==> config.mk <==
export PLATFORM = asap7
export DESIGN_NAME = core_if_prefetch
export DESIGN_NICKNAME = d
export VERILOG_FILES = /design/src/rtl/core_if_prefetch_pkg.sv /design/src/rtl/core_sync_fifo.sv /design/src/rtl/core_if_prefetch.sv
export SDC_FILE = /design/constraint.sdc
export NUM_CORES = 1
export LEC_CHECK = 0
export ABC_AREA = 1
export BUFFER_PORTS_ARGS = -buffer_cell BUFx2_ASAP7_75t_R
export CAP_MARGIN = 20
export CORE_MARGIN = 1.5
export CORE_UTILIZATION = 30
export CORNER = TC
export CTS_CLUSTER_DIAMETER = 10
export CTS_CLUSTER_SIZE = 20
export DETAILED_ROUTE_END_ITERATION = 8
export PLACE_DENSITY = 0.51
export SETUP_SLACK_MARGIN = 20.0
export SLEW_MARGIN = 30
export SYNTH_ARGS = -nofsm -noshare
export SYNTH_HDL_FRONTEND = slang
export SYNTH_HIERARCHICAL = 1
export SYNTH_MINIMUM_KEEP_SIZE = 0
export SYNTH_SLANG_ARGS = --single-unit
==> constraint.sdc <==
# times in ps, capacitances in fF
create_clock -name clk -period 509 [get_ports clk]
set_input_delay 25.45 -clock clk [delete_from_list [all_inputs] [get_ports clk]]
set_output_delay 25.45 -clock clk [all_outputs]
set_load 1 [all_outputs]
==> src/rtl/core_if_prefetch_pkg.sv <==
// Shared constants for the instruction-fetch path.
//   INST_ADDR_BUS_W / INST_BYTE_BUS_W : default fetch address / instruction widths
//   NOP_INST                          : instruction shown to decode when nothing is valid
//   INST_ALIGN_MASK                   : clears the byte offset inside a 32-bit instruction word
package core_if_prefetch_pkg;

  localparam int unsigned INST_ADDR_BUS_W = 32;  // InstAddressBus
  localparam int unsigned INST_BYTE_BUS_W = 32;  // InstByteBus

  localparam logic [31:0] NOP_INST        = 32'h0000_0013;
  localparam logic [31:0] INST_ALIGN_MASK = 32'hFFFF_FFFC;

endpackage

==> src/rtl/core_sync_fifo.sv <==
// Synchronous FIFO holding {addr, data} fetch entries.
//   clk, rst (sync, active-low)
//   push/wdata : write an entry (accepted when not full, or when full with a same-cycle pop)
//   pop        : drop the head entry (ignored when empty)
//   flush      : empty the FIFO; overrides push and pop
//   rdata      : head entry, straight from storage
//   full, empty, count
module core_sync_fifo #(
  parameter int unsigned WIDTH = 64,
  parameter int unsigned DEPTH = 4
) (
  input  logic                     clk,
  input  logic                     rst,
  input  logic                     push,
  input  logic                     pop,
  input  logic                     flush,
  input  logic [WIDTH-1:0]         wdata,
  output logic [WIDTH-1:0]         rdata,
  output logic                     full,
  output logic                     empty,
  output logic [$clog2(DEPTH):0]   count
);

  localparam int unsigned PTR_W = $clog2(DEPTH);

  logic [WIDTH-1:0] mem_q [DEPTH];
  logic [WIDTH-1:0] mem_d [DEPTH];
  logic [PTR_W-1:0] wr_ptr_q, wr_ptr_d;
  logic [PTR_W-1:0] rd_ptr_q, rd_ptr_d;
  logic [PTR_W:0]   count_q, count_d;
  logic             do_push, do_pop;

  assign empty   = (count_q == '0);
  assign full    = (count_q == (PTR_W+1)'(DEPTH));
  assign do_pop  = pop & ~empty;
  assign do_push = push & (~full | do_pop);
  assign rdata   = mem_q[rd_ptr_q];
  assign count   = count_q;

  always_comb begin
    mem_d    = mem_q;
    wr_ptr_d = wr_ptr_q;
    rd_ptr_d = rd_ptr_q;
    count_d  = count_q;
    if (flush) begin
      wr_ptr_d = '0;
      rd_ptr_d = '0;
      count_d  = '0;
    end else begin
      if (do_push) begin
        mem_d[wr_ptr_q] = wdata;
        wr_ptr_d        = wr_ptr_q + PTR_W'(1);
      end
      if (do_pop) begin
        rd_ptr_d = rd_ptr_q + PTR_W'(1);
      end
      count_d = count_q + (PTR_W+1)'(do_push) - (PTR_W+1)'(do_pop);
    end
  end

  always_ff @(posedge clk) begin
    if (!rst) begin
      mem_q    <= '{default: '0};
      wr_ptr_q <= '0;
      rd_ptr_q <= '0;
      count_q  <= '0;
    end else begin
      mem_q    <= mem_d;
      wr_ptr_q <= wr_ptr_d;
      rd_ptr_q <= rd_ptr_d;
      count_q  <= count_d;
    end
  end

endmodule

==> src/rtl/core_if_prefetch.sv <==
// Instruction-fetch unit with a DEPTH-entry prefetch buffer.
// Owns the fetch PC, issues word-aligned requests on a valid/ready bus, pairs
// in-order responses with their addresses and presents the head to decode.
//   clk, rst (sync, active-low)
//   jump_flag_in/jump_addr_in : redirect; flushes the buffer, drops in-flight responses
//   hold_flag_in              : decode stall, head is kept
//   req_valid_out/req_ready_in/req_addr_out : fetch request bus
//   resp_valid_in/resp_data_in              : in-order responses, no backpressure
//   inst_valid_out/inst_out/inst_addr_out   : head entry (NOP / 0 when empty)
//   fifo_count_out                          : buffered entries
module core_if_prefetch
  import core_if_prefetch_pkg::*;
#(
  parameter int unsigned       ADDR_W   = INST_ADDR_BUS_W,
  parameter int unsigned       INST_W   = INST_BYTE_BUS_W,
  parameter int unsigned       DEPTH    = 4,
  parameter logic [ADDR_W-1:0] RESET_PC = '0
) (
  input  logic                     clk,
  input  logic                     rst,
  input  logic                     jump_flag_in,
  input  logic [ADDR_W-1:0]        jump_addr_in,
  input  logic                     hold_flag_in,
  output logic                     req_valid_out,
  input  logic                     req_ready_in,
  output logic [ADDR_W-1:0]        req_addr_out,
  input  logic                     resp_valid_in,
  input  logic [INST_W-1:0]        resp_data_in,
  output logic                     inst_valid_out,
  output logic [INST_W-1:0]        inst_out,
  output logic [ADDR_W-1:0]        inst_addr_out,
  output logic [$clog2(DEPTH):0]   fifo_count_out
);

  localparam int unsigned CNT_W = $clog2(DEPTH) + 1;
  localparam int unsigned ENT_W = ADDR_W + INST_W;

  logic [ADDR_W-1:0] fetch_pc_q, fetch_pc_d;
  logic [ADDR_W-1:0] resp_pc_q, resp_pc_d;
  logic [ADDR_W-1:0] redirect_pc_q, redirect_pc_d;
  logic              redir_q, redir_d;
  logic              req_valid_q, req_valid_d;
  logic [CNT_W-1:0]  outstanding_q, outstanding_d;
  logic [CNT_W-1:0]  drop_q, drop_d;

  logic              fire, unfired, resp_drop;
  logic              fifo_push, fifo_pop, fifo_full, fifo_empty, push_ok;
  logic [CNT_W-1:0]  fifo_count, cnt_next;
  logic [CNT_W:0]    credit_sum;
  logic [ENT_W-1:0]  fifo_rdata;
  logic [ADDR_W-1:0] jump_aligned;

  assign jump_aligned = jump_addr_in & ~ADDR_W'(~INST_ALIGN_MASK);
  assign fire         = req_valid_q & req_ready_in;
  assign unfired      = req_valid_q & ~req_ready_in;
  assign resp_drop    = resp_valid_in & (drop_q != '0);
  assign fifo_push    = resp_valid_in & ~resp_drop & ~jump_flag_in;
  assign fifo_pop     = ~fifo_empty & ~hold_flag_in;
  assign push_ok      = fifo_push & (~fifo_full | fifo_pop);

  core_sync_fifo #(
    .WIDTH (ENT_W),
    .DEPTH (DEPTH)
  ) u_fifo (
    .clk   (clk),
    .rst   (rst),
    .push  (fifo_push),
    .pop   (fifo_pop),
    .flush (jump_flag_in),
    .wdata ({resp_pc_q, resp_data_in}),
    .rdata (fifo_rdata),
    .full  (fifo_full),
    .empty (fifo_empty),
    .count (fifo_count)
  );

  always_comb begin
    fetch_pc_d    = fetch_pc_q;
    resp_pc_d     = resp_pc_q;
    redirect_pc_d = redirect_pc_q;
    redir_d       = redir_q;
    drop_d        = drop_q;
    outstanding_d = outstanding_q + CNT_W'(fire) - CNT_W'(resp_valid_in);

    if (fire) begin
      if (redir_q) begin
        // The request held across an earlier jump has just gone out: it is
        // stale, so its response must be dropped, and fetch resumes at the target.
        fetch_pc_d = redirect_pc_q;
        redir_d    = 1'b0;
        drop_d     = drop_d + CNT_W'(1);
      end else begin
        fetch_pc_d = fetch_pc_q + ADDR_W'(4);
      end
    end
    if (resp_drop) drop_d = drop_d - CNT_W'(1);
    if (fifo_push) resp_pc_d = resp_pc_q + ADDR_W'(4);

    if (jump_flag_in) begin
      // Everything accepted so far is stale; a still-pending request is not
      // counted here and is charged to drop_cnt when it finally fires.
      drop_d    = outstanding_d;
      resp_pc_d = jump_aligned;
      if (unfired) begin
        redir_d       = 1'b1;
        redirect_pc_d = jump_aligned;
        fetch_pc_d    = fetch_pc_q;
      end else begin
        redir_d    = 1'b0;
        fetch_pc_d = jump_aligned;
      end
    end

    cnt_next    = jump_flag_in ? '0 : fifo_count + CNT_W'(push_ok) - CNT_W'(fifo_pop);
    credit_sum  = {1'b0, cnt_next} + {1'b0, outstanding_d};
    req_valid_d = unfired | (credit_sum < (CNT_W+1)'(DEPTH));
  end

  always_ff @(posedge clk) begin
    if (!rst) begin
      fetch_pc_q    <= RESET_PC;
      resp_pc_q     <= RESET_PC;
      redirect_pc_q <= RESET_PC;
      redir_q       <= 1'b0;
      req_valid_q   <= 1'b0;
      outstanding_q <= '0;
      drop_q        <= '0;
    end else begin
      fetch_pc_q    <= fetch_pc_d;
      resp_pc_q     <= resp_pc_d;
      redirect_pc_q <= redirect_pc_d;
      redir_q       <= redir_d;
      req_valid_q   <= req_valid_d;
      outstanding_q <= outstanding_d;
      drop_q        <= drop_d;
    end
  end

  assign req_valid_out  = req_valid_q;
  assign req_addr_out   = fetch_pc_q;
  assign inst_valid_out = ~fifo_empty;
  assign inst_out       = fifo_empty ? INST_W'(NOP_INST) : fifo_rdata[INST_W-1:0];
  assign inst_addr_out  = fifo_empty ? '0 : fifo_rdata[ENT_W-1:INST_W];
  assign fifo_count_out = fifo_count;

endmodule
==> asap7_excerpts/config.mk <==
# Excerpt of asap7/config.mk
# The design's config.mk overrides what is set with ?=.
export DONT_USE_CELLS          = *x1p*_ASAP7* *xp*_ASAP7*
export DONT_USE_CELLS          += SDF* ICG*
export PLACE_DENSITY ?= 0.60
export MIN_ROUTING_LAYER       ?= M2
export MIN_CLK_ROUTING_LAYER   ?= M4
export MAX_ROUTING_LAYER       ?= M7
==> asap7_excerpts/tech.lef <==
# Excerpt of asap7/lef/asap7_tech_1x_201209.lef
LAYER M2
  TYPE ROUTING ;
  DIRECTION HORIZONTAL ;
  WIDTH 0.018 ;
  PITCH 0.045 0.036 ;
END M2
LAYER M3
  TYPE ROUTING ;
  DIRECTION VERTICAL ;
  PITCH 0.036 ;
  WIDTH 0.018 ;
END M3
LAYER M4
  TYPE ROUTING ;
  DIRECTION HORIZONTAL ;
  PITCH 0.048 ;
  WIDTH 0.024 ;
END M4
LAYER M5
  TYPE ROUTING ;
  DIRECTION VERTICAL ;
  PITCH 0.048 ;
  WIDTH 0.024 ;
END M5
LAYER M6
  TYPE ROUTING ;
  DIRECTION HORIZONTAL ;
  PITCH 0.064 ;
  WIDTH 0.032 ;
END M6
LAYER M7
  TYPE ROUTING ;
  DIRECTION VERTICAL ;
  PITCH 0.064 ;
  WIDTH 0.032 ;
  TYPE ROUTING ;
  DIRECTION VERTICAL ;
END M7
# Excerpt of asap7/lef/asap7sc7p5t_28_R_1x_220121a.lef
SITE asap7sc7p5t
  CLASS CORE ;
  SIZE 0.054 BY 0.270 ;
END asap7sc7p5t
==> asap7_excerpts/setRC.tcl <==
# Excerpt of asap7/setRC.tcl
# kohm/um and fF/um, for estimates until the routed wires are extracted.
set_layer_rc -layer M2 -resistance 4.62311E-02 -capacitance 1.84542E-01
set_layer_rc -layer M3 -resistance 3.63251E-02 -capacitance 1.53955E-01
set_layer_rc -layer M4 -resistance 2.03083E-02 -capacitance 1.89434E-01
set_layer_rc -layer M5 -resistance 1.93005E-02 -capacitance 1.71593E-01
set_layer_rc -layer M6 -resistance 1.18619E-02 -capacitance 1.76146E-01
set_layer_rc -layer M7 -resistance 1.25311E-02 -capacitance 1.47030E-01
set_wire_rc -signal -resistance 3.23151E-02 -capacitance 1.73323E-01
set_wire_rc -clock -resistance 5.13971E-02 -capacitance 1.44549E-01
==> asap7_excerpts/cells.lib <==
/* Parts of the Liberty data used for synthesis and timing (excerpt, values as in the source). It
   holds, for a selection of cell families, the type with the most instances after synthesis (run
   1). Some cells of the worst setup path after synthesis (run 1) are included. Delay tables are
   given for some arcs of that path. Further tables are examples, with their first few index points
   only. All files have the units and conditions of the first. Everything else is left out. */
/* asap7/lib/NLDM/asap7sc7p5t_AO_RVT_TT_nldm_211120.lib.gz */
library (asap7sc7p5t_AO_RVT_TT_nldm_211120) {
  delay_model : table_lookup;
  capacitive_load_unit (1,ff);
  leakage_power_unit : "1pW";
  time_unit : "1ps";
  voltage_unit : "1V";
  nom_temperature : 25;
  nom_voltage : 0.7;
  operating_conditions (PVT_0P7V_25C) {
    process : 1;
    temperature : 25;
    voltage : 0.7;
  }
  lu_table_template (delay_template_7x7_x1) {
    variable_1 : input_net_transition;
    variable_2 : total_output_net_capacitance;
  }
  cell (AO21x1_ASAP7_75t_R) {
    area : 0.08748;
    leakage_power () {
      value : 121.333;
    }
    pin (Y) {
      direction : output;
      function : "(A1 * A2) + (B)";
    }
    pin (A1) {
      direction : input;
      capacitance : 0.556025;
      rise_capacitance : 0.556025;
      fall_capacitance : 0.547479;
    }
    pin (A2) {
      direction : input;
      capacitance : 0.57002;
      rise_capacitance : 0.57002;
      fall_capacitance : 0.56961;
    }
    pin (B) {
      direction : input;
      capacitance : 0.570737;
      rise_capacitance : 0.56451;
      fall_capacitance : 0.570737;
    }
  }
  cell (AOI21x1_ASAP7_75t_R) {
    area : 0.11664;
    pin (Y) {
      direction : output;
      function : "(!A1 * !B) + (!A2 * !B)";
      timing () {
        related_pin : "A2";
        timing_sense : negative_unate;
        timing_type : combinational;
        cell_rise (delay_template_7x7_x1) {
          index_1 ("5, 10, 20, 40, 80, 160, 320");
          index_2 ("0.36, 0.72, 1.44, 2.88, 5.76, 11.52, 23.04");
          values ( \
            "8.81627, 10.2534, 13.0825, 18.6841, 29.846, 52.1161, 96.6249", \
            "10.205, 11.6247, 14.4887, 20.0967, 31.2791, 53.5571, 98.0454", \
            "12.4691, 14.1163, 17.1697, 22.8172, 33.9947, 56.2696, 100.784", \
            "15.6743, 17.6764, 21.3561, 27.8388, 39.3208, 61.6117, 106.311", \
            "20.0445, 22.7222, 27.3163, 35.4464, 48.9634, 72.4076, 117.14", \
            "26.1347, 29.6034, 35.6474, 46.218, 63.007, 91.2883, 138.723", \
            "35.3782, 39.8761, 47.9934, 61.3944, 83.2175, 118.549, 175.997" \
          );
        }
      }
    }
    pin (A1) {
      direction : input;
      capacitance : 1.11252;
      rise_capacitance : 1.09883;
      fall_capacitance : 1.11252;
    }
    pin (A2) {
      direction : input;
      capacitance : 0.963289;
      rise_capacitance : 0.963289;
      fall_capacitance : 0.962465;
    }
    pin (B) {
      direction : input;
      capacitance : 1.13437;
      rise_capacitance : 1.13437;
      fall_capacitance : 1.1324;
    }
  }
}
/* asap7/lib/NLDM/asap7sc7p5t_INVBUF_RVT_TT_nldm_220122.lib.gz */
library (asap7sc7p5t_INVBUF_RVT_TT_nldm_211120) {
  cell (INVx1_ASAP7_75t_R) {
    area : 0.04374;
    leakage_power () {
      value : 51.1588;
    }
    pin (Y) {
      direction : output;
      function : "!A";
    }
    pin (A) {
      direction : input;
      capacitance : 0.619928;
      rise_capacitance : 0.619928;
      fall_capacitance : 0.619647;
    }
  }
}
/* asap7/lib/NLDM/asap7sc7p5t_OA_RVT_TT_nldm_211120.lib.gz */
library (asap7sc7p5t_OA_RVT_TT_nldm_211120) {
  lu_table_template (delay_template_7x7_x1) {
    variable_1 : input_net_transition;
    variable_2 : total_output_net_capacitance;
  }
  power_lut_template (power_template_7x7_x1) {
    variable_1 : input_transition_time;
    variable_2 : total_output_net_capacitance;
  }
  cell (OAI21x1_ASAP7_75t_R) {
    area : 0.11664;
    leakage_power () {
      value : 140.085;
    }
    pin (Y) {
      direction : output;
      function : "(!A1 * !A2) + (!B)";
      timing () {
        related_pin : "A2";
        timing_sense : negative_unate;
        timing_type : combinational;
        cell_fall (delay_template_7x7_x1) {
          index_1 ("5, 10, 20, 40, 80, 160, 320");
          index_2 ("0.72, 1.44, 2.88, 5.76, 11.52, 23.04, 46.08");
          values ( \
            "7.93771, 10.0274, 14.1564, 22.3488, 38.6922, 71.3622, 136.674", \
            "9.15038, 11.2579, 15.4091, 23.6117, 39.9646, 72.624, 137.934", \
            "11.1191, 13.4981, 17.8524, 26.0543, 42.4635, 75.1129, 140.378", \
            "14.0621, 16.9359, 21.9755, 30.9006, 47.2554, 79.7916, 145.194", \
            "17.9028, 21.7487, 28.0838, 38.6772, 56.7831, 89.4328, 155.082", \
            "22.6691, 27.8013, 36.4449, 50.1675, 72.1214, 108.749, 174.267", \
            "28.2211, 35.3071, 47.0391, 65.5644, 94.2023, 138.655, 212.516" \
          );
        }
      }
      internal_power () {
        related_pin : "B";
        when : "(!A1 * A2)";
        rise_power (power_template_7x7_x1) {
          index_1 ("5, 10");
          index_2 ("0.72, 1.44, 2.88");
          values ( \
            "0.340016, 0.343668, 0.349536", \
            "0.330112, 0.336726, 0.33913" \
          );
        }
      }
    }
    pin (A1) {
      direction : input;
      capacitance : 1.1124;
      rise_capacitance : 1.1124;
      fall_capacitance : 1.09705;
    }
    pin (A2) {
      direction : input;
      capacitance : 0.952497;
      rise_capacitance : 0.952497;
      fall_capacitance : 0.952422;
    }
    pin (B) {
      direction : input;
      capacitance : 1.25069;
      rise_capacitance : 1.24855;
      fall_capacitance : 1.25069;
    }
  }
}
/* asap7/lib/NLDM/asap7sc7p5t_SEQ_RVT_TT_nldm_220123.lib */
library (asap7sc7p5t_SEQ_RVT_TT_nldm_220123) {
  power_lut_template (passive_power_template_7x1) {
    variable_1 : input_transition_time;
  }
  cell (DFFHQNx1_ASAP7_75t_R) {
    area : 0.2916;
    leakage_power () {
      value : 229.737;
    }
    pin (QN) {
      direction : output;
      function : "IQN";
    }
    pin (CLK) {
      direction : input;
      capacitance : 0.474736;
      rise_capacitance : 0.474467;
      fall_capacitance : 0.474736;
      internal_power () {
        when : "(!D * !QN)";
        fall_power (passive_power_template_7x1) {
          index_1 ("5, 10, 20");
          values ( \
            "0.573837, 0.570405, 0.564506" \
          );
        }
      }
    }
    pin (D) {
      direction : input;
      capacitance : 0.558822;
      rise_capacitance : 0.558822;
      fall_capacitance : 0.555706;
    }
    ff (IQN,IQNN) {
      clocked_on : "CLK";
      next_state : "!D";
    }
  }
}
# --- Cells and area after synthesis (run 1), for the excerpt's cell types ---
synth_cells_by_type:
  columns: ["lib_cell", "n", "total_area_um2"]
  rows:
  - ["DFFHQNx1", 361, 105.268]
  - ["AO21x1", 334, 29.218]
  - ["OAI21x1", 297, 34.642]
  - ["INVx1", 244, 10.673]
  - ["AOI21x1", 202, 23.561]
  - ["types not in the excerpt (36)", 1139, 118.462]
  - ["all cells", 2577, 321.824]

# --- Worst setup path after synthesis (run 1), arc by arc ---
# OpenSTA, ideal clock, no wires.
synth_launch:
  path_type: "register -> register"
  launch_clk_at_ps: 0.0
synth_arcs:
  columns: ["lib_cell", "arc", "edges", "input_slew_ps", "fanout", "output_load_fF", "cell_delay_ps", "t_out_ps"]
  rows:
  - ["DFFHQNx1", "CLK->QN", "rise->fall", 0.0, 5, 5.25, 67.4, 67.4]
  - ["NAND2x2", "A->Y", "fall->rise", 49.9, 3, 4.02, 30.5, 97.9]
  - ["NOR2x1", "B->Y", "rise->fall", 33.3, 5, 2.73, 23.5, 121.4]
  - ["INVx1", "A->Y", "fall->rise", 26.2, 10, 6.35, 37.1, 158.5]
  - ["AOI21x1", "A1->Y", "rise->fall", 59.0, 1, 1.15, 20.5, 179.0]
  - ["NAND3x1", "C->Y", "fall->rise", 23.2, 2, 2.36, 27.7, 206.7]
  - ["AOI21x1", "A1->Y", "rise->fall", 34.9, 2, 1.62, 18.9, 225.6]
  - ["INVx1", "A->Y", "fall->rise", 21.5, 1, 1.49, 15.9, 241.5]
  - ["FAx1", "CI->SN", "rise->fall", 18.6, 2, 1.63, 57.9, 299.4]
  - ["OR2x2", "A->Y", "fall->fall", 47.3, 1, 1.25, 32.7, 332.1]
  - ["OAI21x1", "B->Y", "fall->rise", 11.4, 1, 1.02, 8.7, 340.7]
  - ["NOR2x1", "B->Y", "rise->fall", 19.1, 1, 0.96, 12.5, 353.2]
  - ["AOI21x1", "A2->Y", "fall->rise", 15.2, 1, 0.95, 13.9, 367.1]
  - ["OAI21x1", "A2->Y", "rise->fall", 17.4, 1, 0.96, 11.4, 378.5]
  - ["AOI21x1", "A2->Y", "fall->rise", 15.1, 1, 0.56, 12.2, 390.7]
synth_path_end:
  arrival_time_ps: 390.7
  required_ps: 487.5
  path_slack_ps: 96.8

==> summary.md, run 1 <==
| Metric | Value |
|---|---|
| Post-DP HPWL | 4930 um |
| Worst Tran Pin Value | 224 ps |
| Clk network pwr share | 0.307 |
| Die H | 35.8 um |
| Clock latency on the worst-skew pair | 97 ps |
| Total global routing overflow | 0 |
| Critical path class | reg2reg |
| Sequential power share | 0.453 |
| Placed insts | 2889 |
| Internal | 1510 uW |
| CTS sink count | 361 |
| Number of remaining DRC errors | 0 |
| Clk slew on worst S/H paths | 17 ps |
| Die width | 35.8 um |
| Total power | 2160 uW |
| Die footprint | 1280 um2 |
| Flops & latches, synth | 361 |
| Final period util | 0.907 |
| Post-Syn Instances | 2577 |
| CP Max Fanout | 47 |
| H-Tree Depth | 1 |
| Port Buffers | 166 |
| Max Clk Rate | 2170 MHz |
| Dominant cells by area after synthesis | DFFHQNx1 33%, OAI21x1 11%, AO21x1 9.1%, AOI21x1 7.3%, NAND3x1 7.0% |
| Drt pass-1 iters | 4 |
| Layout area overhead | 11.6% |
| Number of global-route vias before repair | 21700 |
| Fillers | 4972 |
| Final WS setup | 47.5 ps |
| Vias per Instance | 7.12 |
| RSZ-0062 raised after global routing | no |
| GR Util M3 | 0.149 |
| Pins Over Slew Limit | 0 |
| Placer Congestion | 0.527 |
| Clock buffer depth | 3 |
| Largest net degree at the start of global routing | 105 |
| Netlist cell types | 41 |
| First-pass GRT wire length | 11800 um |
| TritonCTS clock tree | built |
| Final setup violating endpoints | 0 |
| Clk_skew | 12.2 ps |
| P per Cell Area | 6010 nW/um2 |
| Max-cap violation count | 0 |
| Worst EP required | 595 ps |
| Detailed-route via count | 22700 |
| Multi-input logic area | 187 um2 |
| Reg area | 105 um2 |
| Worst hold margin | 7.35 ps |
| Initial Utilization | 0.304 |
| Gr busiest metal | M2 |
| Synth area leader | DFFHQNx1 |
| Fin crit period | 461 ps |
| Mean post-synth cell area | 0.125 um2 |
| Routed wire length | 7760 um |
| Final hold violation count | 0 |
| Final nets | 2941 |
| Switch share | 0.299 |
| Fraction of layout cells with a size suffix above 1 | 0.326 |
| CP arrival | 547 ps |
| Top-area cell type share of the netlist area | 0.327 |
| Setup_tns | 0 ps |
| Leak Pwr | 0.332 uW |
| Post-synthesis sequential area ratio | 0.327 |
| I/O pin cnt | 171 |
| Core Area | 1060 um2 |
| Wire per inst | 2.43 um |
| M4 track demand over resource | 0.0147 |
| Crit end category | flop |
| Final antenna-violating net count | 0 |
| Slew headroom | 0.300 |
| Post-Layout Cell Count | 3185 |
| Power share of the combinational group | 0.240 |
| Cts bufs inserted | 23 |
| Reported net switching power | 646 uW |
| N_diodes | 0 |
| Outcome | finished clean |
| Setup Slack @ Placement | 72.3 ps |
| Hold crit path type | in2reg |
| Row Count | 120 |
| Nature of the critical path startpoint | flop |
| Peak VDD IR | 2990 uV |
| Root Driver | BUFx8 |
| Grt M2 use | 0.173 |
| Total Routing Usage GR | 0.0712 |
| Post-CTS Setup Repair Bufs | 0 |
| First-iteration detailed-routing DRC count | 345 |
| Netlist Area Pre-Place | 322 um2 |
| Yosys warning count | 33 |
worst max-delay path, cell delays in order, from the launching register on:
cell and delay (ps):
DFFHQNx1 78, NAND2x2 22, NOR2x1 37, INVx2 20, NAND2x1 23, INVx1 23
OAI21x1 32, NOR3x1 38, BUFx10 48, NAND3x1 48, AOI21x1 15
per-stage QoR:
stage / util / cell area [um2]
6_report: 0.339 / 359
5_1_grt: 0.339 / 359
4_1_cts: 0.337 / 357
3_5_place_dp: 0.311 / 330
3_3_place_gp: 0.311 / 330
2_1_floorplan: - / 322
Yosys cell counts (all sizes together):
| master | instances |
|---|---|
| AND2 | 242 |
| AND3 | 23 |
| AND4 | 5 |
| AO21 | 334 |
| AO32 | 1 |
| AOI21 | 202 |
| AOI211 | 1 |
| AOI22 | 2 |
| AOI221 | 5 |
| BUF | 203 |
| DFFHQN | 361 |
| FA | 3 |
| INV | 255 |
| NAND2 | 150 |
| NAND3 | 142 |
| NOR2 | 200 |
| NOR3 | 4 |
| OA21 | 93 |
| OA211 | 5 |
| OA22 | 1 |
| OAI21 | 297 |
| OR2 | 4 |
| OR3 | 11 |
| OR4 | 6 |
| TIELO | 1 |
| XNOR2 | 4 |
| XOR2 | 22 |
power groups by stage:
stage / logic (uW) / clock network, uW / registers, uW
floorplan: 404 / 0 / 999
global placement: 475 / 0 / 1010
detailed placement: 479 / 0 / 1010
CTS: 519 / 672 / 978
global route: 546 / 698 / 978
finish: 519 / 664 / 978
placed cells by master (no fill, tap or decap), types with 11 or more instances in the layout:
| cell type | count |
|---|---|
| AOI21x1 | 202 |
| AND3x1 | 23 |
| OAI21x1 | 297 |
| NOR2x1 | 164 |
| OR3x1 | 11 |
| INVx2 | 12 |
| BUFx16f | 22 |
| INVx1 | 237 |
| AND2x2 | 241 |
| NAND3x1 | 140 |
| NOR2x2 | 36 |
| BUFx2 | 424 |
| DFFHQNx1 | 358 |
| XOR2x2 | 21 |
| OA21x2 | 93 |
| NAND2x1 | 141 |
| BUFx3 | 23 |
| AO21x1 | 334 |
per-layer routing:
metal	vias to the layer above	wire [um]
M1	9011	-
M5	0	120
M2	12700	3340
M7	-	0
M3	853	3780
M6	0	0
M4	92	509
sequential cells by signal (all words and copies together), names as in the netlist:
register and cells:
req_valid_out 1, u_fifo/count 3, u_fifo/mem_q 256, u_fifo/wr_ptr_q 2, u_fifo/rd_ptr_q 2, outstanding_q 3
drop_q 3, resp_pc_q 30, redirect_pc_q 30, redir_q 1, req_addr_out 30
layout make-up:
class	count	share of cell area
clock inverters	5	0.00134
tie cells	10	0.00122
flip-flops and latches	361	0.293
repair buffers	460	0.104
inverters	255	0.0321
clock buffers	36	0.0235
well taps	301	0.0244
multi-input cells	1757	0.520
cells by family after synthesis:
kind of cell | count (synthesis) | synth area share
compound gates | 941 | 0.308
simple gates | 787 | 0.257
buf+inv | 458 | 0.0924
flops | 361 | 0.327
xor+xnor | 26 | 0.0130
fa+ha+maj | 3 | 0.00190
other cells | 1 | 0.000136
what timing repair did:
action                                 CTS  global route
endpoints found under the hold margin  234             0
hold buffers                           249             0
setup endpoints to repair                0             0
gates resized for setup                  0             0
path summary, 6_finish.rpt:
| check | from | end | slack (ps) | depth (start not counted) |
|---|---|---|---|---|
| max reg2reg | u_fifo/count[0] | u_fifo/mem_q[153] | 48 | 10 |
| min | jump_addr_in[27] | redirect_pc_q[27] | 7 | 5 |
| max | u_fifo/count[0] | u_fifo/mem_q[153] | 48 | 10 |
| min reg2reg | u_fifo/mem_q[140] | u_fifo/mem_q[140] | 64 | 3 |
Note: power is estimated with default switching activity, not from simulation.
==> inputs of run 2 (changes only) <==
ABC_CLOCK_PERIOD_IN_PS = 410   (was default)
PLACE_DENSITY = 0.52   (was 0.51)
clock period = 410 ps   (was 509 ps; I/O delays follow)
==> run 2 against run 1 <==
Compared with the run above: the flow now finishes with violations (negative setup slack); first-iteration DRC count fell by 26%; via count is 5.1% higher; global-route usage up 0.50 points; sequential share of layout area decreased by 1.2 points; flip-flop and latch count unchanged; clock skew fell by 0.97 ps; die area is the same; highest routed layer unchanged; critical endpoint is now inst_addr_out[10]; power up 31%; critical path depth fell by 4; largest cell class unchanged; non-clock buffer count is 110 higher; worst setup slack worse by 53 ps; sequential power grew 24%.
==> summary.md, run 2 (same netlist as run 1, synthesis figures left out) <==
| Metric | Value |
|---|---|
| Setup_tns | -46.6 ps (-46.6 ps) |
| Hold Path Sink | u_fifo/mem_q[194] |
| Final nets | 3055 (+3.9%) |
| Most frequent cells in the layout | 477 x BUFx2, 357 x DFFHQNx1, 333 x AO21x1 |
| Worst Min Path Start | resp_data_in[2] |
| Sequential power share | 0.429 (-0.024) |
| Clk network pwr share | 0.333 (+0.026) |
| H-Tree Depth | 1 (unchanged) |
| Wire per inst | 2.56 um (+5.0%) |
| TritonCTS clock tree | built |
| FF-to-FF setup slack | 31 ps (-16 ps) |
| Fillers | 4989 (+0.34%) |
| Outcome | finished with violations |
| Die width | 35.8 um (unchanged) |
| Placed insts | 2897 (+0.28%) |
| Final hold violation count | 0 (unchanged) |
| Pins Over Slew Limit | 0 (unchanged) |
| Setup Slack @ Placement | 9.58 ps (-62.8 ps) |
| Worst EP required | 390 ps (-205 ps) |
| Drt pass-1 iters | 3 (-1) |
| N_diodes | 0 (unchanged) |
| First-iteration detailed-routing DRC count | 254 (-26%) |
| Root Driver | BUFx8 |
| Initial Utilization | 0.304 (unchanged) |
| Most frequent cell on the critical path | AO21x1 |
| Max reg flops | 256 (unchanged) |
| Top reg by flops | u_fifo/mem_q |
| Leak Pwr | 0.365 uW (+10%) |
| Max-cap violation count | 0 (unchanged) |
| Number of global-route vias before repair | 22600 (+4.4%) |
| Cells along the critical path | BUFx10 > AO21x1 > AO21x1 > NAND2x1 > AND2x2 > BUFx2 |
| Largest net degree at the start of global routing | 97 (-7.6%) |
| RSZ-0062 raised after global routing | yes |
| Worst Tran Pin Value | 224 ps (-0.398 ps) |
| Total power | 2830 uW (+31%) |
| Placer Congestion | 0.533 (+1.2%) |
| Final period util | 1.01 |
| Layout area overhead | 16.6% |
| Total Routing Usage GR | 0.0761 (+0.00497) |
| CP Max Fanout | 67 (+43%) |
| Vias per Instance | 7.22 (+1.5%) |
| Reported net switching power | 862 uW (+34%) |
| Die H | 35.8 um (unchanged) |
| Slew headroom | 0.301 (+0.00124) |
| Worst reg2reg path depth | 14 (+4) |
| Most common cell after layout, fill and taps aside | BUFx2 |
| Fraction of layout cells with a size suffix above 1 | 0.354 (+0.0280) |
| CP arrival | 395 ps (-152 ps) |
| R2r endpoint | req_valid_out |
| First-pass GRT wire length | 12500 um (+5.7%) |
| Clock buffer depth | 3 (unchanged) |
| Critical path class | reg2out |
| Reg-to-Reg Start | u_fifo/count[0] |
| I/O pin cnt | 171 (unchanged) |
| Crit end category | output pin |
| Hold crit path type | in2reg |
| Max Clk Rate | 2410 MHz |
| Max stage delay on crit path | 71 ps (-7 ps) |
| Worst-path cell with the longest stage delay | DFFHQNx2 |
| Peak VDD IR | 4260 uV (+43%) |
| Die footprint | 1280 um2 (unchanged) |
| Total global routing overflow | 0 (unchanged) |
| Clk slew on worst S/H paths | 18 ps (about the same) |
| Port Buffers | 166 (unchanged) |
| CTS sink count | 361 (unchanged) |
| Violations in the final reports | negative setup slack |
| Internal | 1960 uW (+30%) |
| Switch share | 0.305 (+0.00615) |
| Row Count | 120 (unchanged) |
| P per Cell Area | 7530 nW/um2 (+25%) |
| Final WS setup | -5.73 ps (-53.3 ps) |
| Hold path depth | 6 (+1) |
| Core Area | 1060 um2 (unchanged) |
| Cts bufs inserted | 26 (+13%) |
| Fin crit period | 416 ps |
| Final setup violating endpoints | 17 (+17) |
| Clk_skew | 11.3 ps (-0.968 ps) |
| Number of remaining DRC errors | 0 (unchanged) |
| Post-DP HPWL | 4980 um (+1.2%) |
| Routed wire length | 8440 um (+8.8%) |
| Power share of the combinational group | 0.238 (-0.002) |
| Final antenna-violating net count | 0 (unchanged) |
| Clock latency on the worst-skew pair | 101 ps (+4 ps) |
| Nature of the critical path startpoint | flop |
| Post-Layout Cell Count | 3299 (+3.6%) |
| Detailed-route via count | 23800 (+5.1%) |
-- run 2: changes by cell type in the layout (fill, tap and decap cells not counted), sizes merged --
cell	previous run	this run
INV	260	264
CKINVDC	0	4
BUF	496	602
-- run 2: layout make-up --
class	count	area [um2]	share of cell area
flip-flops and latches	361	105	0.281
well taps	301	8.78	0.0234
repair buffers	570	50.3	0.134
inverters	255	11.7	0.0312
clock inverters	12	2.29	0.00610
repair inverters	1	0.0875	0.000233
clock buffers	32	9.16	0.0244
multi-input cells	1757	187	0.498
tie cells	10	0.437	0.00117
-- run 2: worst max path at each step --
stage	start	end	slack, ps
final	u_fifo/rd_ptr_q[0]	inst_addr_out[10]	-6
after global routing	u_fifo/rd_ptr_q[0]	inst_addr_out[25]	-13
after CTS	u_fifo/rd_ptr_q[1]	inst_addr_out[28]	13
after detailed placement	u_fifo/count[0]	req_valid_out	10
after global placement	u_fifo/count[0]	req_valid_out	13
after floorplan	u_fifo/count[0]	req_valid_out	23
-- run 2: power by group through the flow --
stage | sequential [uW] | combinational (uW) | clock, uW
floorplan | 1240 | 502 | 0
global placement | 1250 | 598 | 0
detailed placement | 1250 | 604 | 0
CTS | 1220 | 663 | 950
global route | 1220 | 706 | 982
finish | 1210 | 672 | 940
-- run 2: routing by layer --
layer	global-route usage	wire length (um)	up-vias
M1	-	-	9241
M2	0.183	3580	13500
M3	0.161	4120	1001
M4	0.0168	620	107
M5	0.00747	120	0
M6	0	0	0
M7	0	0	-
-- run 2: worst max-delay path, delay by kind of cell, from the launching register on --
family	cells	cell delay, ps
AOI/OAI and AO/OA	2	71
buffers and inverters	2	63
DFF	1	71
and+or+nand+nor	2	35
-- run 2: timing repair --
item,in CTS,in global routing
cloned,8,7
gates resized for setup,31,20
setup endpoints to repair,66,97
hold buffers,313,3
setup buffers,5,18
pin swaps,2,22
endpoints found under the hold margin,228,3
-- run 2: through the flow --
stage,utilization,hold WS (ps),instance area [um2]
floorplan,-,24.7,322
global placement,0.313,50.3,332
detailed placement,0.313,50.4,332
CTS,0.349,0.218,370
global route,0.354,0.182,375
finish,0.354,3.79,375
==> inputs of run 3 (changes only) <==
SETUP_SLACK_MARGIN = 30.0   (was 20.0)
==> run 3 against run 2 <==
Compared with the run above: the flow now finishes without violations; combinational power is 0.6% lower; die area stayed put; sequential share of layout area is 0.42 points higher; register-to-register slack better by 5 ps; clock-buffer cell count is 3 lower; clock power is 9.9% lower; clock skew is 1.2 ps higher; worst setup slack better by 37 ps; via count is 1.3% lower; utilization is 0.51 points lower; cell count is 1.4% lower; first-iteration DRC count is 8.3% higher; largest power group unchanged.
==> summary.md, run 3 (same netlist as run 1, synthesis figures left out) <==
| Metric | Value |
|---|---|
| Outcome | finished clean |
| CP top delay family | buffers and inverters |
| Number of global-route vias before repair | 22000 (-2.5%) |
| Worst Min Path Start | resp_data_in[21] |
| CTS sink count | 361 (unchanged) |
| TritonCTS clock tree | built |
| Row Count | 120 (unchanged) |
| Critical path class | reg2out |
| Hold path depth | 6 (unchanged) |
| Largest net degree at the start of global routing | 73 (-25%) |
| Final hold violation count | 0 (unchanged) |
| Layout area overhead | 14.9% |
| Max stage delay on crit path | 83 ps (+12 ps) |
| Die H | 35.8 um (unchanged) |
| Clock latency on the worst-skew pair | 99 ps (-2 ps) |
| First-iteration detailed-routing DRC count | 275 (+8.3%) |
| Max reg flops | 256 (unchanged) |
| Leak Pwr | 0.358 uW (-2.0%) |
| Most frequent cells in the layout | 424 x BUFx2, 356 x DFFHQNx1, 333 x AO21x1 |
| Final antenna-violating net count | 0 (unchanged) |
| Peak VDD IR | 3500 uV (-18%) |
| Worst Setup SP | u_fifo/rd_ptr_q[1] |
| Die width | 35.8 um (unchanged) |
| Design area | 370 um2 (-1.4%) |
| Worst Tran Pin Value | 192 ps (-31.4 ps) |
| Crit end category | output pin |
| Fin crit period | 379 ps (-36.6 ps) |
| Post-Layout Cell Count | 3253 (-1.4%) |
| Switch share | 0.306 (+0.000722) |
| Vias per Instance | 7.23 (+0.11%) |
| Wire per inst | 2.56 um (about the same) |
| Die footprint | 1280 um2 (unchanged) |
| Clock buffer depth | 3 (unchanged) |
| Power share of the combinational group | 0.245 (+0.007) |
| Fillers | 4907 (-1.6%) |
| CP Max Fanout | 7 (-90%) |
| Drt pass-1 iters | 5 (+2) |
| Max Clk Rate | 2640 MHz (+9.7%) |
| Setup_tns | 0 ps (+46.6 ps) |
| Total Routing Usage GR | 0.0751 (-0.000994) |
| Clk_skew | 12.5 ps (+1.24 ps) |
| Core Area | 1060 um2 (unchanged) |
| Reported net switching power | 835 uW (-3.2%) |
| Slew headroom | 0.399 (+0.0981) |
| Fraction of layout cells with a size suffix above 1 | 0.344 (-0.00973) |
| Final period util | 0.925 (-0.0894) |
| Worst path depth | 8 (+2) |
| Cells along the critical path | BUFx6f > INVx8 > BUFx4f > BUFx6f > AO21x1 > NAND2x1 > AND2x2 > BUFx3 |
| Worst-path cell with the longest stage delay | DFFHQNx3 |
| H-Tree Depth | 1 (unchanged) |
| Final nets | 3013 (-1.4%) |
| Most frequent cell on the critical path | BUFx6f |
| Nature of the critical path startpoint | flop |
| Worst Path Buf+Inv | 5 (+3) |
| P per Cell Area | 7390 nW/um2 (-2.0%) |
| RSZ-0062 raised after global routing | yes |
| CP arrival | 359 ps (-37 ps) |
| Reg-to-Reg Start | drop_q[1] |
| Clk network pwr share | 0.310 (-0.023) |
| Final setup violating endpoints | 0 (-17) |
| First-pass GRT wire length | 12300 um (-1.2%) |
| Post-DP HPWL | 5020 um (+0.74%) |
| Cts bufs inserted | 25 (-3.8%) |
| Max-cap violation count | 0 (unchanged) |
| Initial Utilization | 0.304 (unchanged) |
| Sequential power share | 0.445 (+0.016) |
| Pins Over Slew Limit | 0 (unchanged) |
| Most common cell after layout, fill and taps aside | BUFx2 |
| Routed wire length | 8320 um (-1.4%) |
| I/O pin cnt | 171 (unchanged) |
| Setup Slack @ Placement | 18.9 ps (+9.32 ps) |
| Placer Congestion | 0.538 (+0.86%) |
| Hold crit path type | in2reg |
| Total global routing overflow | 0 (unchanged) |
| Detailed-route via count | 23500 (-1.3%) |
| Placed cell areas | 332 um2 (-0.14%) |
| Worst EP required | 390 ps (about the same) |
| Top reg by flops | u_fifo/mem_q |
| N_diodes | 0 (unchanged) |
| Worst reg2reg path depth | 8 (-6) |
| Internal | 1900 uW (-3.5%) |
| Root Driver | BUFx8 |
| Number of remaining DRC errors | 0 (unchanged) |
| Placed insts | 2901 (+0.14%) |
| Port Buffers | 166 (unchanged) |
| Clk slew on worst S/H paths | 16 ps (about the same) |
| Final WS setup | 30.9 ps (+36.6 ps) |
[run 3: layout make-up]
class,instances,area [um2],area share
Clock buffer,29,8.09,0.0219
Clock inverter,10,1.75,0.00473
Inverter,255,11.7,0.0316
Multi-Input combinational cell,1757,187,0.506
Sequential cell,361,105,0.285
Tap cell,301,8.78,0.0237
Tie cell,10,0.437,0.00118
Timing Repair Buffer,527,46.3,0.125
Timing Repair inverter,3,0.262,0.000710
[run 3: power by group through the flow]
stage | clock network, uW | registers (uW) | logic (uW)
finish | 847 | 1210 | 668
CTS | 858 | 1220 | 660
detailed placement | 0 | 1250 | 603
floorplan | 0 | 1240 | 502
global placement | 0 | 1250 | 597
global route | 890 | 1220 | 702
[run 3: timing repair]
item	4_1_cts	5_1_grt
gates cloned	10	5
setup endpoints to repair	65	149
hold buffers	270	1
setup buffers	8	17
endpoints found under the hold margin	232	1
pin swaps	12	20
gates resized for setup	31	32
[run 3: per-stage QoR]
stage / hold slack, ps / utilization / total power, uW
floorplan: 24.7 / - / 1740
global placement: 49.4 / 0.313 / 1850
detailed placement: 49.7 / 0.313 / 1850
CTS: 0.151 / 0.345 / 2730
global route: 3.90 / 0.349 / 2810
finish: 7.32 / 0.349 / 2730
[run 3: final timing paths]
kind,slack [ps],endpoint
max,31,inst_addr_out[12]
min,7,u_fifo/mem_q[85]
max reg2reg,36,u_fifo/mem_q[5]
min reg2reg,64,u_fifo/mem_q[156]
[run 3: worst register-to-register path, delay by kind of cell, from the launching register on]
| family | cells | stage delay [ps] |
|---|---|---|
| AO/OA/AOI/OAI | 3 | 131 |
| buffers and inverters | 2 | 51 |
| flip-flops | 1 | 65 |
| AND/OR/NAND/NOR | 3 | 108 |
[run 3: layer usage]
| layer | GRT usage | share of wire | wire (um) |
|---|---|---|---|
| M4 | 0.0158 | 0.070 | 582 |
| M7 | 0 | 0 | 0 |
| M2 | 0.181 | 0.42 | 3510 |
| M3 | 0.159 | 0.49 | 4100 |
| M6 | 0 | 0 | 0 |
| M5 | 0.00738 | 0.015 | 121 |
